<file path="src/rtl/btn_scan_ctrl_if.sv">
// Event handshake bundle between the button scanner and its consumer.
//   evt_valid : head entry present (driven by master)
//   evt_kind  : 01 press, 10 release, 11 repeat (driven by master)
//   evt_id    : button index of the head entry (driven by master)
//   evt_ready : consumer accepts the head entry (driven by slave)
interface btn_scan_ctrl_if;
  logic       evt_valid;
  logic [1:0] evt_kind;
  logic [3:0] evt_id;
  logic       evt_ready;

  modport master (
    output evt_valid,
    output evt_kind,
    output evt_id,
    input  evt_ready
  );

  modport slave (
    input  evt_valid,
    input  evt_kind,
    input  evt_id,
    output evt_ready
  );
endinterface

</file>
<file path="src/rtl/btn_scan_ctrl.sv">
// Time-shared debounce scheduler for push-buttons. A single tick divider and a single update
// engine visit the buttons round-robin, maintain debounced levels and emit press, release and
// auto-repeat events through a small FIFO.
//   clk       : system clock
//   rst       : asynchronous active-high reset
//   btn_raw   : raw asynchronous button inputs
//   btn_level : debounced levels
//   evt       : event handshake (master side)
//   evt_ovf   : sticky, an event was dropped on a full FIFO
module btn_scan_ctrl #(
  parameter int unsigned N_BTN      = 4,
  parameter int unsigned TICK_DIV   = 4096,
  parameter int unsigned STABLE     = 16,
  parameter int unsigned RPT_DLY    = 64,
  parameter int unsigned RPT_RATE   = 16,
  parameter int unsigned FIFO_DEPTH = 4
) (
  input  logic               clk,
  input  logic               rst,
  input  logic [N_BTN-1:0]   btn_raw,
  output logic [N_BTN-1:0]   btn_level,
  btn_scan_ctrl_if.master    evt,
  output logic               evt_ovf
);

  localparam int unsigned IdxW  = (N_BTN > 1) ? $clog2(N_BTN) : 1;
  localparam int unsigned DivW  = $clog2(TICK_DIV);
  localparam int unsigned CntW  = 8;
  localparam int unsigned RptW  = $clog2(RPT_DLY + 1);
  localparam int unsigned AddrW = (FIFO_DEPTH > 1) ? $clog2(FIFO_DEPTH) : 1;

  logic [N_BTN-1:0] sync1, sync2;
  logic [DivW-1:0]  div_q;
  logic [IdxW-1:0]  idx_q;
  logic             tick;
  logic [CntW-1:0]  cnt_q [N_BTN];
  logic [RptW-1:0]  rpt_q [N_BTN];
  logic [N_BTN-1:0] level_q;

  logic             cur_sync, cur_level;
  logic [CntW:0]    cnt_inc;
  logic [RptW:0]    rpt_inc;
  logic [CntW-1:0]  cnt_nxt;
  logic [RptW-1:0]  rpt_nxt;
  logic             flip, rep;
  logic             push;
  logic [1:0]       push_kind;

  logic [5:0]       mem_q [FIFO_DEPTH];
  logic [AddrW-1:0] wr_q, rd_q;
  logic [AddrW:0]   count_q;
  logic             empty, full, pop, push_ok;

  assign tick = (div_q == DivW'(TICK_DIV - 1));

  always_ff @(posedge clk or posedge rst) begin
    if (rst) begin
      sync1 <= '0;
      sync2 <= '0;
      div_q <= '0;
      idx_q <= '0;
    end else begin
      sync1 <= btn_raw;
      sync2 <= sync1;
      div_q <= tick ? '0 : div_q + 1'b1;
      if (tick) idx_q <= (idx_q == IdxW'(N_BTN - 1)) ? '0 : idx_q + 1'b1;
    end
  end

  // Update engine for the button currently addressed by the scheduler.
  always_comb begin
    cur_sync  = sync2[idx_q];
    cur_level = level_q[idx_q];
    cnt_inc   = {1'b0, cnt_q[idx_q]} + 1'b1;
    rpt_inc   = {1'b0, rpt_q[idx_q]} + 1'b1;
    flip      = 1'b0;
    rep       = 1'b0;
    cnt_nxt   = '0;
    rpt_nxt   = rpt_q[idx_q];
    if (cur_sync != cur_level) begin
      if (cnt_inc == (CntW + 1)'(STABLE)) flip = 1'b1;
      else                                cnt_nxt = cnt_inc[CntW-1:0];
    end
    if (flip) begin
      rpt_nxt = '0;
    end else if (cur_level) begin
      // Reload leaves RPT_RATE visits until the next repeat.
      if (rpt_inc == (RptW + 1)'(RPT_DLY)) begin
        rep     = 1'b1;
        rpt_nxt = RptW'(RPT_DLY - RPT_RATE);
      end else begin
        rpt_nxt = rpt_inc[RptW-1:0];
      end
    end
    push      = tick & (flip | rep);
    push_kind = flip ? (cur_level ? 2'b10 : 2'b01) : 2'b11;
  end

  always_ff @(posedge clk or posedge rst) begin
    if (rst) begin
      for (int i = 0; i < int'(N_BTN); i++) begin
        cnt_q[i] <= '0;
        rpt_q[i] <= '0;
      end
      level_q <= '0;
    end else if (tick) begin
      cnt_q[idx_q] <= cnt_nxt;
      rpt_q[idx_q] <= rpt_nxt;
      if (flip) level_q[idx_q] <= ~cur_level;
    end
  end

  assign btn_level = level_q;

  // Event FIFO; a push while full only succeeds if the head leaves the same cycle.
  assign empty   = (count_q == '0);
  assign full    = (count_q == (AddrW + 1)'(FIFO_DEPTH));
  assign pop     = ~empty & evt.evt_ready;
  assign push_ok = push & (~full | pop);

  always_ff @(posedge clk or posedge rst) begin
    if (rst) begin
      for (int i = 0; i < int'(FIFO_DEPTH); i++) mem_q[i] <= '0;
      wr_q    <= '0;
      rd_q    <= '0;
      count_q <= '0;
      evt_ovf <= 1'b0;
    end else begin
      if (push_ok) begin
        mem_q[wr_q] <= {push_kind, 4'(idx_q)};
        wr_q        <= (wr_q == AddrW'(FIFO_DEPTH - 1)) ? '0 : wr_q + 1'b1;
      end
      if (pop) rd_q <= (rd_q == AddrW'(FIFO_DEPTH - 1)) ? '0 : rd_q + 1'b1;
      if (push_ok && !pop)      count_q <= count_q + 1'b1;
      else if (!push_ok && pop) count_q <= count_q - 1'b1;
      if (push && !push_ok) evt_ovf <= 1'b1;
    end
  end

  assign evt.evt_valid = ~empty;
  assign evt.evt_kind  = empty ? 2'b00 : mem_q[rd_q][5:4];
  assign evt.evt_id    = empty ? 4'h0  : mem_q[rd_q][3:0];

endmodule

</file>
<file path="src/flat_wrapper.sv">
// flat-port wrapper written by rule: the top's interface ports become plain ports
module btn_scan_ctrl_flat 
#(
  parameter int unsigned N_BTN      = 4,
  parameter int unsigned TICK_DIV   = 4096,
  parameter int unsigned STABLE     = 16,
  parameter int unsigned RPT_DLY    = 64,
  parameter int unsigned RPT_RATE   = 16,
  parameter int unsigned FIFO_DEPTH = 4
)
  (clk, rst, btn_raw, btn_level, evt_ovf, evt_evt_valid, evt_evt_kind, evt_evt_id, evt_evt_ready);
  btn_scan_ctrl_if evt_i ();
  input  logic clk;
  input  logic rst;
  input  logic [N_BTN-1:0] btn_raw;
  output logic [N_BTN-1:0] btn_level;
  output logic evt_ovf;
  output wire logic [$bits(evt_i.evt_valid)-1:0] evt_evt_valid;
  output wire logic [$bits(evt_i.evt_kind)-1:0] evt_evt_kind;
  output wire logic [$bits(evt_i.evt_id)-1:0] evt_evt_id;
  input wire logic [$bits(evt_i.evt_ready)-1:0] evt_evt_ready;
  assign evt_evt_valid = evt_i.evt_valid;
  assign evt_evt_kind = evt_i.evt_kind;
  assign evt_evt_id = evt_i.evt_id;
  assign evt_i.evt_ready = evt_evt_ready;
  btn_scan_ctrl #(.N_BTN(N_BTN), .TICK_DIV(TICK_DIV), .STABLE(STABLE), .RPT_DLY(RPT_DLY), .RPT_RATE(RPT_RATE), .FIFO_DEPTH(FIFO_DEPTH)) u_core (.clk(clk), .rst(rst), .btn_raw(btn_raw), .btn_level(btn_level), .evt(evt_i), .evt_ovf(evt_ovf));
endmodule
</file>
<file path="config.mk">
export PLATFORM = asap7
export DESIGN_NAME = btn_scan_ctrl_flat
export DESIGN_NICKNAME = d
export VERILOG_FILES = /design/src/rtl/btn_scan_ctrl_if.sv /design/src/rtl/btn_scan_ctrl.sv /design/src/flat_wrapper.sv
export SDC_FILE = /design/constraint.sdc
export NUM_CORES = 1
export LEC_CHECK = 0
export BUFFER_PORTS_ARGS = -buffer_cell BUFx2_ASAP7_75t_R
export CORE_MARGIN = 0.5
export CORE_UTILIZATION = 43
export CORNER = TC
export DETAILED_ROUTE_END_ITERATION = 6
export HOLD_SLACK_MARGIN = 8.0
export PLACE_DENSITY_LB_ADDON = 0.25
export SLEW_MARGIN = 25
export SYNTH_ARGS = -nofsm -noshare
export SYNTH_HDL_FRONTEND = slang
export SYNTH_SLANG_ARGS = --single-unit
</file>
<file path="constraint.sdc">
# times in ps, capacitances in fF
create_clock -name clk -period 540 [get_ports clk]
set_input_delay 135 -clock clk [delete_from_list [all_inputs] [get_ports clk]]
set_output_delay 135 -clock clk [all_outputs]
set_load 1 [all_outputs]
</file>
== Word-level counts from Yosys, hierarchy flattened ==
Index checks and enable logic that the tools add are counted.

* Bits in registers: 118
* Input bits: 7
* Output and inout port bits: 12
* Logic and storage cells: 111

* Bitwise operators: 11
* $lt $le $gt $ge: 7
* Equal/unequal tests: 8
* Add/subtract/negate cells: 8
* Reductions and logical operators: 11
* Mux-type cells: 45

{| class="wikitable"
|+ Operator list
! cell !! number
|-
| $mux 7 || 6
|-
| $mux 8 || 5
|-
| $bwmux 32 || 1
|-
| $bwmux 28 || 1
|-
| $bwmux 24 || 1
|-
| $mux 6 || 3
|-
| $bmux 8 s2 || 1
|-
| $demux 8 s2 || 1
|-
| $bmux 7 s2 || 1
|-
| $demux 7 s2 || 1
|-
| $add 12x1->12 const B || 1
|-
| $bmux 6 s2 || 1
|-
| $demux 6 s2 || 1
|-
| $eq 12x12->1 const B || 1
|-
| $mux 12 || 1
|-
| $mux 2 || 6
|-
| $add 8x1->9 const B || 1
|-
| $eq 9x5->1 const B || 1
|-
| $ge 3x3->1 const B || 3
|-
| $not 2->3 || 3
|-
| $add 7x1->8 const B || 1
|-
| $eq 8x7->1 const B || 1
|-
| $mux 1 || 8
|-
| $add 2x1->2 const B || 3
|-
| other kinds (21) || 37
|}

== Logic depth before layout (Yosys ltp) ==
Gate-level depths: netlist of run 1.

* Word-level depth: 16
* Depth in mapped cells: 11
* Mapped depth without buffers: 8

== Worst setup path before layout of run 1 ==
Ideal clock, no wire load.

* Kind: register to register
* Start: register u_core.div_q[0]
* End: register u_core.mem_q[12] (netlist bit)
* Buffers on the path: 2
* Arrival: 397.7 ps
* Path slack: 116.6 ps
* Setup time: 25.7 ps
* Stages on the path, launching flop included: 11
* Period minus slack after synthesis: 423.4 ps
* Required time: 514.3 ps
* Cells stage by stage: DFFASRHQNx1 -> OR5x1 -> BUFx3 -> OR4x2 -> NOR3x2 -> AND5x2 -> AO31x2 -> AND2x4 -> BUFx6f -> NAND3x1 -> AOI21x1

* Cells in the longest elaborated chain, start to end: 3

{| class="wikitable"
|+ Ends and longest elaborated chain
! element !! RTL line !! source
|-
| start, declared || btn_scan_ctrl.sv:33 || <nowiki>logic [DivW-1:0] div_q;</nowiki>
|-
| start signal, assigned || btn_scan_ctrl.sv:65 || <nowiki>div_q <= tick ? '0 : div_q + 1'b1;</nowiki>
|-
| $eq 12x12->1 || btn_scan_ctrl.sv:54 || <nowiki>assign tick = (div_q == DivW'(TICK_DIV - 1));</nowiki>
|-
| $and 1x1->1 || btn_scan_ctrl.sv:95 || <nowiki>push = tick & (flip | rep);</nowiki>
|-
| $and 1x1->1 || btn_scan_ctrl.sv:119 || <nowiki>assign push_ok = push & (~full | pop);</nowiki>
|-
| end signal, assigned by index || btn_scan_ctrl.sv:130 || <nowiki>mem_q[wr_q] <= {push_kind, 4'(idx_q)};</nowiki>
|-
| end, declared || btn_scan_ctrl.sv:49 || <nowiki>logic [5:0] mem_q [FIFO_DEPTH];</nowiki>
|}

Every way passes these cells.
A chain may end at the register's enable or synchronous reset.

== Worst setup path in the final report of run 1 ==
* Start: register u_core.div_q[0]
* End: register u_core.count_q[0]

* Cells in the longest elaborated chain, start to end: 6
* Elaborated cells on any way between the ends: 8
* Classes of those cells: eq/ne: 1; mux: 1; bitwise: 2; reduce/logical: 4

{| class="wikitable"
|+ Ends and longest elaborated chain
! element !! RTL line !! source
|-
| $eq 12x12->1 (*) || btn_scan_ctrl.sv:54 ||
|-
| $and 1x1->1 (*) || btn_scan_ctrl.sv:95 ||
|-
| $and 1x1->1 (*) || btn_scan_ctrl.sv:119 ||
|-
| $logic_not 1->1 || btn_scan_ctrl.sv:135 || <nowiki>else if (!push_ok && pop) count_q <= count_q - 1'b1;</nowiki>
|-
| $logic_and 1x1->1 || btn_scan_ctrl.sv:135 ||
|-
| $reduce_bool 2->1 (no source line) || n/a ||
|-
| end signal, assigned || btn_scan_ctrl.sv:134 || <nowiki>if (push_ok && !pop) count_q <= count_q + 1'b1;</nowiki>
|-
| end signal, assigned || btn_scan_ctrl.sv:135 ||
|-
| end, declared || btn_scan_ctrl.sv:51 || <nowiki>logic [AddrW:0] count_q;</nowiki>
|}

Every way passes the cells marked *; elsewhere a longest branch is shown, timed or not.

==> impl_metrics.yaml, run 1 <==
sta:
  period_needed_ps: 452
  rsz0062_at_grt: "no"
  tns_ps: 0
  worst_pin_slew_ps: 174
  finalClockSkew_ps: 5.34
  fin_crit_sh_pct: 83.7
  setup_viol: 0
  fmax_ghz: 2.21
  slew_viol_final: 0
  hold_violations: 0
  slew_headroom_pct: 45.8
global_routing:
  use_m4_pct: 1.62
  m2_usage_pct: 19.4
  first_global_vias: 5031
  groute.layer.m3.usage_pct: 17.6
  grt_max_degree: 68
  grt_usage_pct: 8.33
  grt.overflow.total: 0
  grt_pass1_wl_um: 2470
  top_usage_layer: "M2"
synth:
  synth_area_um2: 86.9
  synthFlopType: "DFFASRHQNx1"
  synth_top_area_share_pct: 48.0
  yosysTopAreaCell: "DFFASRHQNx1"
  async_reset_ff_share_pct: 100
  ys_warn_count: 1
  netlist_instances: 586
  synth_cell_types: 34
  synth.area.top_cells: "DFFASRHQNx1 48%, AO21x1 6.8%, NOR2x1 5.6%, NAND2x1 4.7%, OA211x2 4.7%"
  syn_area_per_cell_um2: 0.148
  synth_seq_cells: 110
  yosysSeqAreaShare_pct: 48.0
critical_path:
  cp-start-kind: "flip-flop"
  ff2ff_path_depth: 8
  crit_path_cell_trace: "OR5x1 -> OR4x2 -> NOR3x2 -> AND5x2 -> AO31x2 -> AND2x4 -> OA21x2 -> AND3x1"
  critPathCaptureType: "flip-flop"
  worst_path_largest_cell_delay_ps: 81
  worstPathMaxFanout: 22
  worst_ep_required_time_ps: 592
  arrival_ps: 504
  critical_path_depth: 8
  reg2reg_slack_ps: 88
  path_buf_inv: 0
  slowest_stage: "DFFASRHQNx1"
  crit_family: "simple AND/OR/NAND/NOR gates"
  critPathKind: "flip-flop to flip-flop"
pwr:
  p_sw_mw: 0.122
  leakage_nw: 74.3
  peakVddDrop_uv: 1690
  pwr-share-comb_pct: 18.3
  p_int_mw: 0.260
  clkPwrFrac_pct: 36.2
  pwr-share-seq_pct: 45.6
  power_density_nw_per_um2: 3980
  switching_share_pct: 31.9
worst_hold_path:
  hold_class: "flip-flop to flip-flop"
  min_path_cells: 1
floorplanning:
  fp.dieH_um: 15.2
  die_area_um2: 231
  fp.dieW_um: 15.2
  fp.coreArea_um2: 199
  ios: 19
  start_util_pct: 43.7
  row_count: 52
flow_run:
  maxCapViolCount: 0
clock_tree:
  clkTransAtPathRegs_ps: 31
  cts_resized: 0
  clock-sinks: 110
  cts_tree: "built"
  root_buffer: "BUFx4"
  clock_path_buffers: 2
  insertion_delay_ps: 68
  htreeDepth: 3
  postCtsSetupBuffers: 0
  cts_buffers: 9
  cts_hold_buf: 0
final_layout:
  area_growth_pct: 10.5
  final_area_um2: 96.0
  n_antenna_cell: 0
  mostFrequentLayoutCells: "110 x DFFASRHQNx1, 110 x TIEHIx1, 68 x AO21x1"
  nets: 703
  drive_gt1_share_pct: 24.3
route:
  drt-wirelength-per-cell_um: 1.88
  ant_nets: 0
  drtIter0Drc: 145
  viasPerCell: 6.86
  remaining_drc_errors: 0
  wl_um: 1520
  num_vias: 5514
  firstDrtPassIters: 4
placed_design:
  post-dp-hpwl_um: 1030
  dpl-instance-area_um2: 94.1
  io_buffers: 16
  place.gp.congestion: 0.552
run_status:
  status: "finished clean"
-- synthesized netlist by cell type (7+ instances only) --
library cell	instances
INVx1	54
AND3x1	21
XNOR2x2	13
OA211x2	35
NOR2x1	56
NAND2x1	47
AO21x1	68
OR2x2	8
OR3x1	11
AOI21x1	21
BUFx2	31
DFFASRHQNx1	110
AND2x2	31
OA21x2	19
OAI21x1	7
XOR2x2	9
AND4x1	14
-- routing by layer --
| layer | wire length, um | up-vias |
|---|---|---|
| M1 | - | 2065 |
| M2 | 598 | 3187 |
| M3 | 805 | 232 |
| M4 | 84 | 28 |
| M5 | 26 | 2 |
| M6 | 0 | 0 |
| M7 | 0 | - |
-- power groups by stage --
stage          registers, mW  clock network, mW  logic (mW)
6_report               0.174              0.138      0.0697
3_5_place_dp           0.179                  0      0.0698
4_1_cts                0.174              0.141      0.0698
5_1_grt                0.174              0.146      0.0731
2_1_floorplan          0.172                  0      0.0651
3_3_place_gp           0.179                  0      0.0689
-- worst reg2reg max path, stage delays in order, from the launching register on --
cell and delay [ps]:
DFFASRHQNx1 81, OR5x1 68, OR4x2 64, NOR3x2 35, AND5x2 49, AO31x2 40, AND2x4 44, OA21x2 31
AND3x1 23
-- worst paths after layout --
| kind | from | to |
|---|---|---|
| min | u_core.sync1[0] | u_core.sync2[0] |
| max in group asynchronous | rst | u_core.mem_q[4] |
| min in group asynchronous | rst | u_core.cnt_q[0] |
| max | u_core.div_q[0] | u_core.count_q[0] |
| min reg2reg | u_core.sync1[0] | u_core.sync2[0] |
| max reg2reg | u_core.div_q[0] | u_core.count_q[0] |
-- state kept, by name (all words and copies together), names as in the netlist --
name	cells
u_core.sync1	4
u_core.sync2	4
u_core.count_q	3
u_core.btn_level	4
u_core.wr_q	2
u_core.cnt_q	32
u_core.evt_ovf	1
u_core.idx_q	2
u_core.mem_q	16
u_core.rpt_q	28
u_core.div_q	12
u_core.rd_q	2
-- cell type report --
class	instances	area, um2
clock buffer	14	1.75
clock inverter	1	0.117
fill	1001	103
tie	112	4.90
tap	104	3.03
multi-input combinational	384	39.9
sequential	110	41.7
inverter	54	2.39
timing repair buffer	25	2.19
-- cells by family after synthesis --
| group | count (synthesis) | share of synthesized area, % |
|---|---|---|
| buf+inv | 90 | 5.96 |
| xor+xnor | 22 | 4.06 |
| flops | 110 | 48.0 |
| compound gates | 160 | 20.0 |
| simple gates | 202 | 21.9 |
| other cells | 2 | 0.101 |
-- metrics by stage --
step,setup WS (ps),hold slack (ps),std cells,power (mW),utilization (%)
after floorplan,111,46.6,696,0.237,-
after global placement,98.9,47.1,789,0.248,47.4
after detailed placement,92.2,47.5,789,0.249,47.4
after CTS,90.3,46.2,804,0.384,48.3
after global routing,78.5,47.0,804,0.394,48.3
final,88.3,46.2,804,0.382,48.3
Note: power is estimated with default switching activity, not from simulation.
==> run 2, diff against run 1 <==
==> constraint.sdc (replaced) <==
# times in ps, capacitances in fF
create_clock -name clk -period 410 [get_ports clk]
set_input_delay 102.5 -clock clk [delete_from_list [all_inputs] [get_ports clk]]
set_output_delay 102.5 -clock clk [all_outputs]
set_load 1 [all_outputs]
==> run 2 against run 1 <==
Compared with the run above: routed wire length is 3.8% higher; critical endpoint is now u_core.count_q[1]; clock skew increased by 0.37 ps; non-clock buffer count increased by 24; worst setup slack lost 75 ps; cell count is 3.2% higher; via count is 2.2% higher; largest cell class unchanged; sequential share of layout area decreased by 1.3 points; hold slack got worse by 14 ps; design area is 3.0% higher; die area unchanged; largest power group unchanged; combinational power grew 33%; utilization rose by 1.5 points.
==> impl_metrics.yaml, run 2 (synthesized netlist as in run 1, its figures left out) <==
worst_hold_path:
  min_path_cells: 1
  hold_class: "input pin to flip-flop"
sta:
  slew_headroom_pct: 55.1
  whs_ps: 32.2
  slew_viol_final: 0
  fin_crit_sh_pct: 96.6
  tns_ps: 0
  setup_viol: 0
  finalClockSkew_ps: 5.71
  hold_violations: 0
  fmax_ghz: 2.52
  rsz0062_at_grt: "no"
  period_needed_ps: 396
  worst_pin_slew_ps: 144
final_layout:
  nets: 728
  reg.largest.list: "u_core.cnt_q x32, u_core.rpt_q x28, u_core.mem_q x16"
  top_register: "u_core.cnt_q"
  largest_reg_flops: 32
  n_antenna_cell: 0
  mostFrequentLayoutCells: "110 x DFFASRHQNx1, 110 x TIEHIx1, 68 x AO21x1"
  drive_gt1_share_pct: 27.5
  fillers: 1032
  area_growth_pct: 13.8
placed_design:
  post-dp-hpwl_um: 1040
  io_buffers: 16
  place.gp.congestion: 0.554
route:
  ant_nets: 0
  drtIter0Drc: 159
  firstDrtPassIters: 4
  wl_um: 1570
  remaining_drc_errors: 0
  num_vias: 5637
  viasPerCell: 6.79
  drt-wirelength-per-cell_um: 1.89
floorplanning:
  die_area_um2: 231
  fp.coreArea_um2: 199
  ios: 19
  fp.dieW_um: 15.2
  row_count: 52
  fp.dieH_um: 15.2
  start_util_pct: 43.7
pwr:
  leakage_nw: 80.8
  power_density_nw_per_um2: 4900
  p_total_mw: 0.484
  peakVddDrop_uv: 2600
critical_path:
  worst_path_largest_cell_delay_ps: 65
  critPathKind: "flip-flop to flip-flop"
  path_common_cell: "BUFx3"
  worstPathMaxFanout: 11
  cp-start-kind: "flip-flop"
  ff2ff_path_depth: 11
  arrival_ps: 447
  critPathCaptureType: "flip-flop"
  crit_path_cell_trace: "BUFx6f -> BUFx3 -> INVx3 -> AO211x2 -> AND4x1 -> AND5x1 -> AO31x2 -> BUFx3 -> AND2x2 -> AO21x1 -> XNOR2x2"
  slowest_stage: "DFFASRHQNx1"
  worst_ep_required_time_ps: 460
clock_tree:
  cts_buffers: 9
  htreeDepth: 3
  cts_tree: "built"
  cts_hold_buf: 0
  clkTransAtPathRegs_ps: 29
  root_buffer: "BUFx4"
  clock_path_buffers: 2
  clock-sinks: 110
  insertion_delay_ps: 68
global_routing:
  grt_max_degree: 82
  grt_usage_pct: 8.66
  grt_pass1_wl_um: 2550
  first_global_vias: 5220
  grt.overflow.total: 0
flow_run:
  maxCapViolCount: 0
run_status:
  status: "finished clean"
[run 2: cell count changes in the layout (fill, tap and decap cells not counted), sizes merged]
cell  before  now
AND2      32   33
BUF       39   62
INV       55   57
[run 2: through the flow]
stage | cell area [um2] | utilization (%) | cells | setup WS [ps]
finish | 98.9 | 49.8 | 830 | 13.7
global route | 98.9 | 49.8 | 830 | 0.178
CTS | 98.4 | 49.5 | 826 | 2.98
detailed placement | 95.8 | 48.3 | 803 | -11.3
global placement | 95.8 | 48.3 | 803 | -4.64
floorplan | 92.2 | - | 696 | -10.3
[run 2: what timing repair did]
action | in CTS | in global routing
setup buffers | 3 | 3
pin swaps | 1 | 0
gates resized for setup | 7 | 2
hold endpoints to repair | 0 | 0
endpoints found under the setup margin | 18 | 14
gates cloned | 4 | 1
[run 2: path summary, 6_finish.rpt]
path,from,end,slack [ps]
min in group asynchronous,rst,u_core.cnt_q[1],47
worst max-delay path,u_core.idx_q[1],u_core.count_q[1],14
max in group asynchronous,rst,u_core.cnt_q[22],251
worst min-delay path,btn_raw[3],u_core.sync1[3],32
worst max register to register,u_core.idx_q[1],u_core.count_q[1],14
worst min register to register,u_core.sync1[0],u_core.sync2[0],42
[run 2: critical path, delay by kind of cell, from the launching register on]
family / cells / cell delay [ps]
AND/OR/NAND/NOR: 3 / 112
XOR/XNOR: 1 / 24
flip-flops: 1 / 65
AO/OA/AOI/OAI: 3 / 87
buffers and inverters: 4 / 90
[run 2: cell type report]
cell class,instances,area (um2),area share [%]
clock buffer,13,1.41,1.43
clock inverter,3,0.219,0.221
inverter,54,2.42,2.45
multi-input combinational,385,40.5,40.9
sequential,110,41.7,42.2
tap,104,3.03,3.07
tie,112,4.90,4.95
timing repair buffer,49,4.72,4.78
[run 2: per-layer routing]
metal / GRT usage [%] / up-vias / wire (um)
M1: - / 2114 / -
M2: 20.4 / 3217 / 605
M3: 18.0 / 268 / 816
M4: 1.38 / 38 / 109
M5: 2.69 / 0 / 41
M6: 0 / 0 / 0
M7: 0 / - / 0
[run 2: power by group]
group / leakage, nW / switching [mW] / internal (mW)
registers: 17.2 / 0.0167 / 0.212
clock network: 1.92 / 0.0992 / 0.0638
logic: 61.6 / 0.0425 / 0.0499
==> run 3, diff against run 2 <==
--- a/config.mk
+++ b/config.mk
@@ -5,6 +5,7 @@
 export SDC_FILE = /design/constraint.sdc
 export NUM_CORES = 1
 export LEC_CHECK = 0
+export ABC_AREA = 1
 export BUFFER_PORTS_ARGS = -buffer_cell BUFx2_ASAP7_75t_R
 export CORE_MARGIN = 0.5
 export CORE_UTILIZATION = 43
@@ -12,6 +13,7 @@
 export DETAILED_ROUTE_END_ITERATION = 6
 export HOLD_SLACK_MARGIN = 8.0
 export PLACE_DENSITY_LB_ADDON = 0.25
+export SKIP_LAST_GASP = 1
 export SLEW_MARGIN = 25
 export SYNTH_ARGS = -nofsm -noshare
 export SYNTH_HDL_FRONTEND = slang
==> run 3 against run 2 <==
Compared with the run above: the run now ends with setup timing unresolved; combinational power increased by 16%; sequential power decreased by 2%; critical path depth increased by 4; synthesized cell count increased by 14%; clock skew increased by 2.1 ps; clock power increased by 9%.
==> impl_metrics.yaml, run 3 <==
clock_tree:
  root_buffer: "BUFx4"
  htreeDepth: 3
  cts_tree: "built"
  clock-sinks: 110
  cts_hold_buf: 0
  insertion_delay_ps: 73
  clkTransAtPathRegs_ps: 35
  cts_buffers: 9
  clock_path_buffers: 2
critical_path:
  worstPathMaxFanout: 5
  critPathKind: "flip-flop to flip-flop"
  cp-start-kind: "flip-flop"
  reg2reg_slack_ps: -4
  worst_ep_required_time_ps: 468
  critPathCaptureType: "flip-flop"
  arrival_ps: 472
synth:
  synth_top_area_share_pct: 44.1
  synth_cell_types: 35
  yosysSeqAreaShare_pct: 44.1
  synthFlopType: "DFFASRHQNx1"
  yosysMostFrequentCell: "NOR2x1"
  async_reset_ff_share_pct: 100
  yosysTopAreaCell: "DFFASRHQNx1"
  ys_warn_count: 1
  synth_seq_cells: 110
  synth_commonest_cells: "140 x NOR2x1, 110 x DFFASRHQNx1, 83 x AO21x1"
  synth_area_um2: 94.6
  netlist_instances: 668
  syn_area_per_cell_um2: 0.142
  synth.area.top_cells: "DFFASRHQNx1 44%, NOR2x1 13%, AO21x1 7.7%, OAI21x1 5.2%, NAND2x1 4.8%"
route:
  drtIter0Drc: 72
  firstDrtPassIters: 2
  ant_nets: 0
  viasPerCell: 6.31
  remaining_drc_errors: 0
  num_vias: 6137
  drt-wirelength-per-cell_um: 1.75
  wl_um: 1700
global_routing:
  grt.overflow.total: 0
  grt_usage_pct: 8.84
  first_global_vias: 5804
  grt_max_degree: 49
  grt_pass1_wl_um: 2830
final_layout:
  area_growth_pct: 20.1
  mostFrequentLayoutCells: "137 x NOR2x1, 110 x DFFASRHQNx1, 110 x TIEHIx1"
  n_antenna_cell: 0
  drive_gt1_share_pct: 24.5
  fillers: 1093
  fin_util_pct: 52.8
  mostFrequentLayoutCell: "NOR2x1"
  reg.largest.list: "u_core.cnt_q x32, u_core.rpt_q x28, u_core.mem_q x16"
  top_register: "u_core.cnt_q"
  nets: 867
  largest_reg_flops: 32
floorplanning:
  die_area_um2: 251
  fp.dieH_um: 15.8
  fp.dieW_um: 15.8
  fp.coreArea_um2: 215
  row_count: 54
  start_util_pct: 44.0
  ios: 19
placed_design:
  post-dp-hpwl_um: 1220
  io_buffers: 16
  dp_slack_ps: -15.0
  place.gp.congestion: 0.562
sta:
  fin_ws_ps: -3.75
  slew_viol_final: 0
  setup_viol: 11
  worst_pin_slew_ps: 160
  finalClockSkew_ps: 7.80
  slew_headroom_pct: 50.0
  hold_violations: 0
  fmax_ghz: 2.42
  fin_crit_sh_pct: 101
  period_needed_ps: 414
  whs_ps: 26.1
  rsz0062_at_grt: "yes"
run_status:
  status: "finished, violations left"
  violations: "setup timing"
pwr:
  power_density_nw_per_um2: 4480
  p_total_mw: 0.509
  peakVddDrop_uv: 3340
  leakage_nw: 99.7
flow_run:
  maxCapViolCount: 0
worst_hold_path:
  hold_class: "input pin to flip-flop"
[run 3: path summary, 6_finish.rpt]
path / cells after the start / from / endpoint
setup / recovery: 15 / u_core.idx_q[0] / u_core.count_q[0]
hold / removal: 1 / btn_raw[1] / u_core.sync1[1]
setup reg to reg: 15 / u_core.idx_q[0] / u_core.count_q[0]
hold reg to reg: 1 / u_core.sync1[2] / u_core.sync2[2]
max in group asynchronous: 3 / rst / u_core.cnt_q[27]
min in group asynchronous: 2 / rst / u_core.rpt_q[16]
[run 3: area by class of cell]
cell class	instances	area, um2	share of cell area (%)
repair buffers	97	10.2	8.98
flip-flops and latches	110	41.7	36.7
clock buffers	10	1.09	0.963
multi-input cells	448	47.0	41.4
inverters	80	3.92	3.45
well taps	108	3.15	2.77
repair inverters	2	0.204	0.180
tie cells	112	4.90	4.31
clock inverters	6	1.37	1.21
[run 3: critical path, stage by stage, from the launching register on]
cell         delay, ps
DFFASRHQNx1         76
BUFx6f              34
BUFx12f             24
NOR2x2              12
INVx1               13
AOI21x1             14
NOR2x2              14
AND3x1              31
INVx1               13
NOR2x1              15
OAI21x1             17
OAI21x1             25
NAND3x2             21
BUFx3               26
OA21x2              26
XOR2x2              34
[run 3: what timing repair did]
action	in CTS	in global routing
setup buffers	17	5
gates cloned	4	0
pin swaps	24	13
gates resized for setup	30	22
endpoints found under the setup margin	55	84
[run 3: stage by stage]
step                instance area (um2)  TNS (ps)  instances
floorplan                          99.4         0        778
global placement                    106     -78.3        932
detailed placement                  106      -186        932
CTS                                 112     -6.13        969
global route                        114      -480        973
finish                              114     -21.8        973
[run 3: kinds of logic (layout without fill, tap and decap cells)]
logic type	count (synthesis)	count (layout)	synth area share [%]
other	2	112	0.0925
xor gates and xnor gates	19	19	3.22
buffers and inverters	108	195	7.66
and+or+nand+nor	271	271	27.7
DFF	110	110	44.1
AOI/OAI and AO/OA	158	158	17.2
[run 3: power by group]
group | internal [mW] | total [mW] | switching (mW)
registers | 0.211 | 0.224 | 0.0132
clock network | 0.0601 | 0.178 | 0.118
logic | 0.0484 | 0.107 | 0.0583
[run 3: metal layers]
metal  share of wire, %  vias to the layer above  wire, um  track usage, %
M1                    -                     2383         -               -
M2                   41                     3479       697            21.7
M3                   52                      246       880            18.1
M4                  5.6                       29        96            1.29
M5                  1.7                        0        29            2.03
M6                    0                        0         0               0
M7                    0                        -         0               0
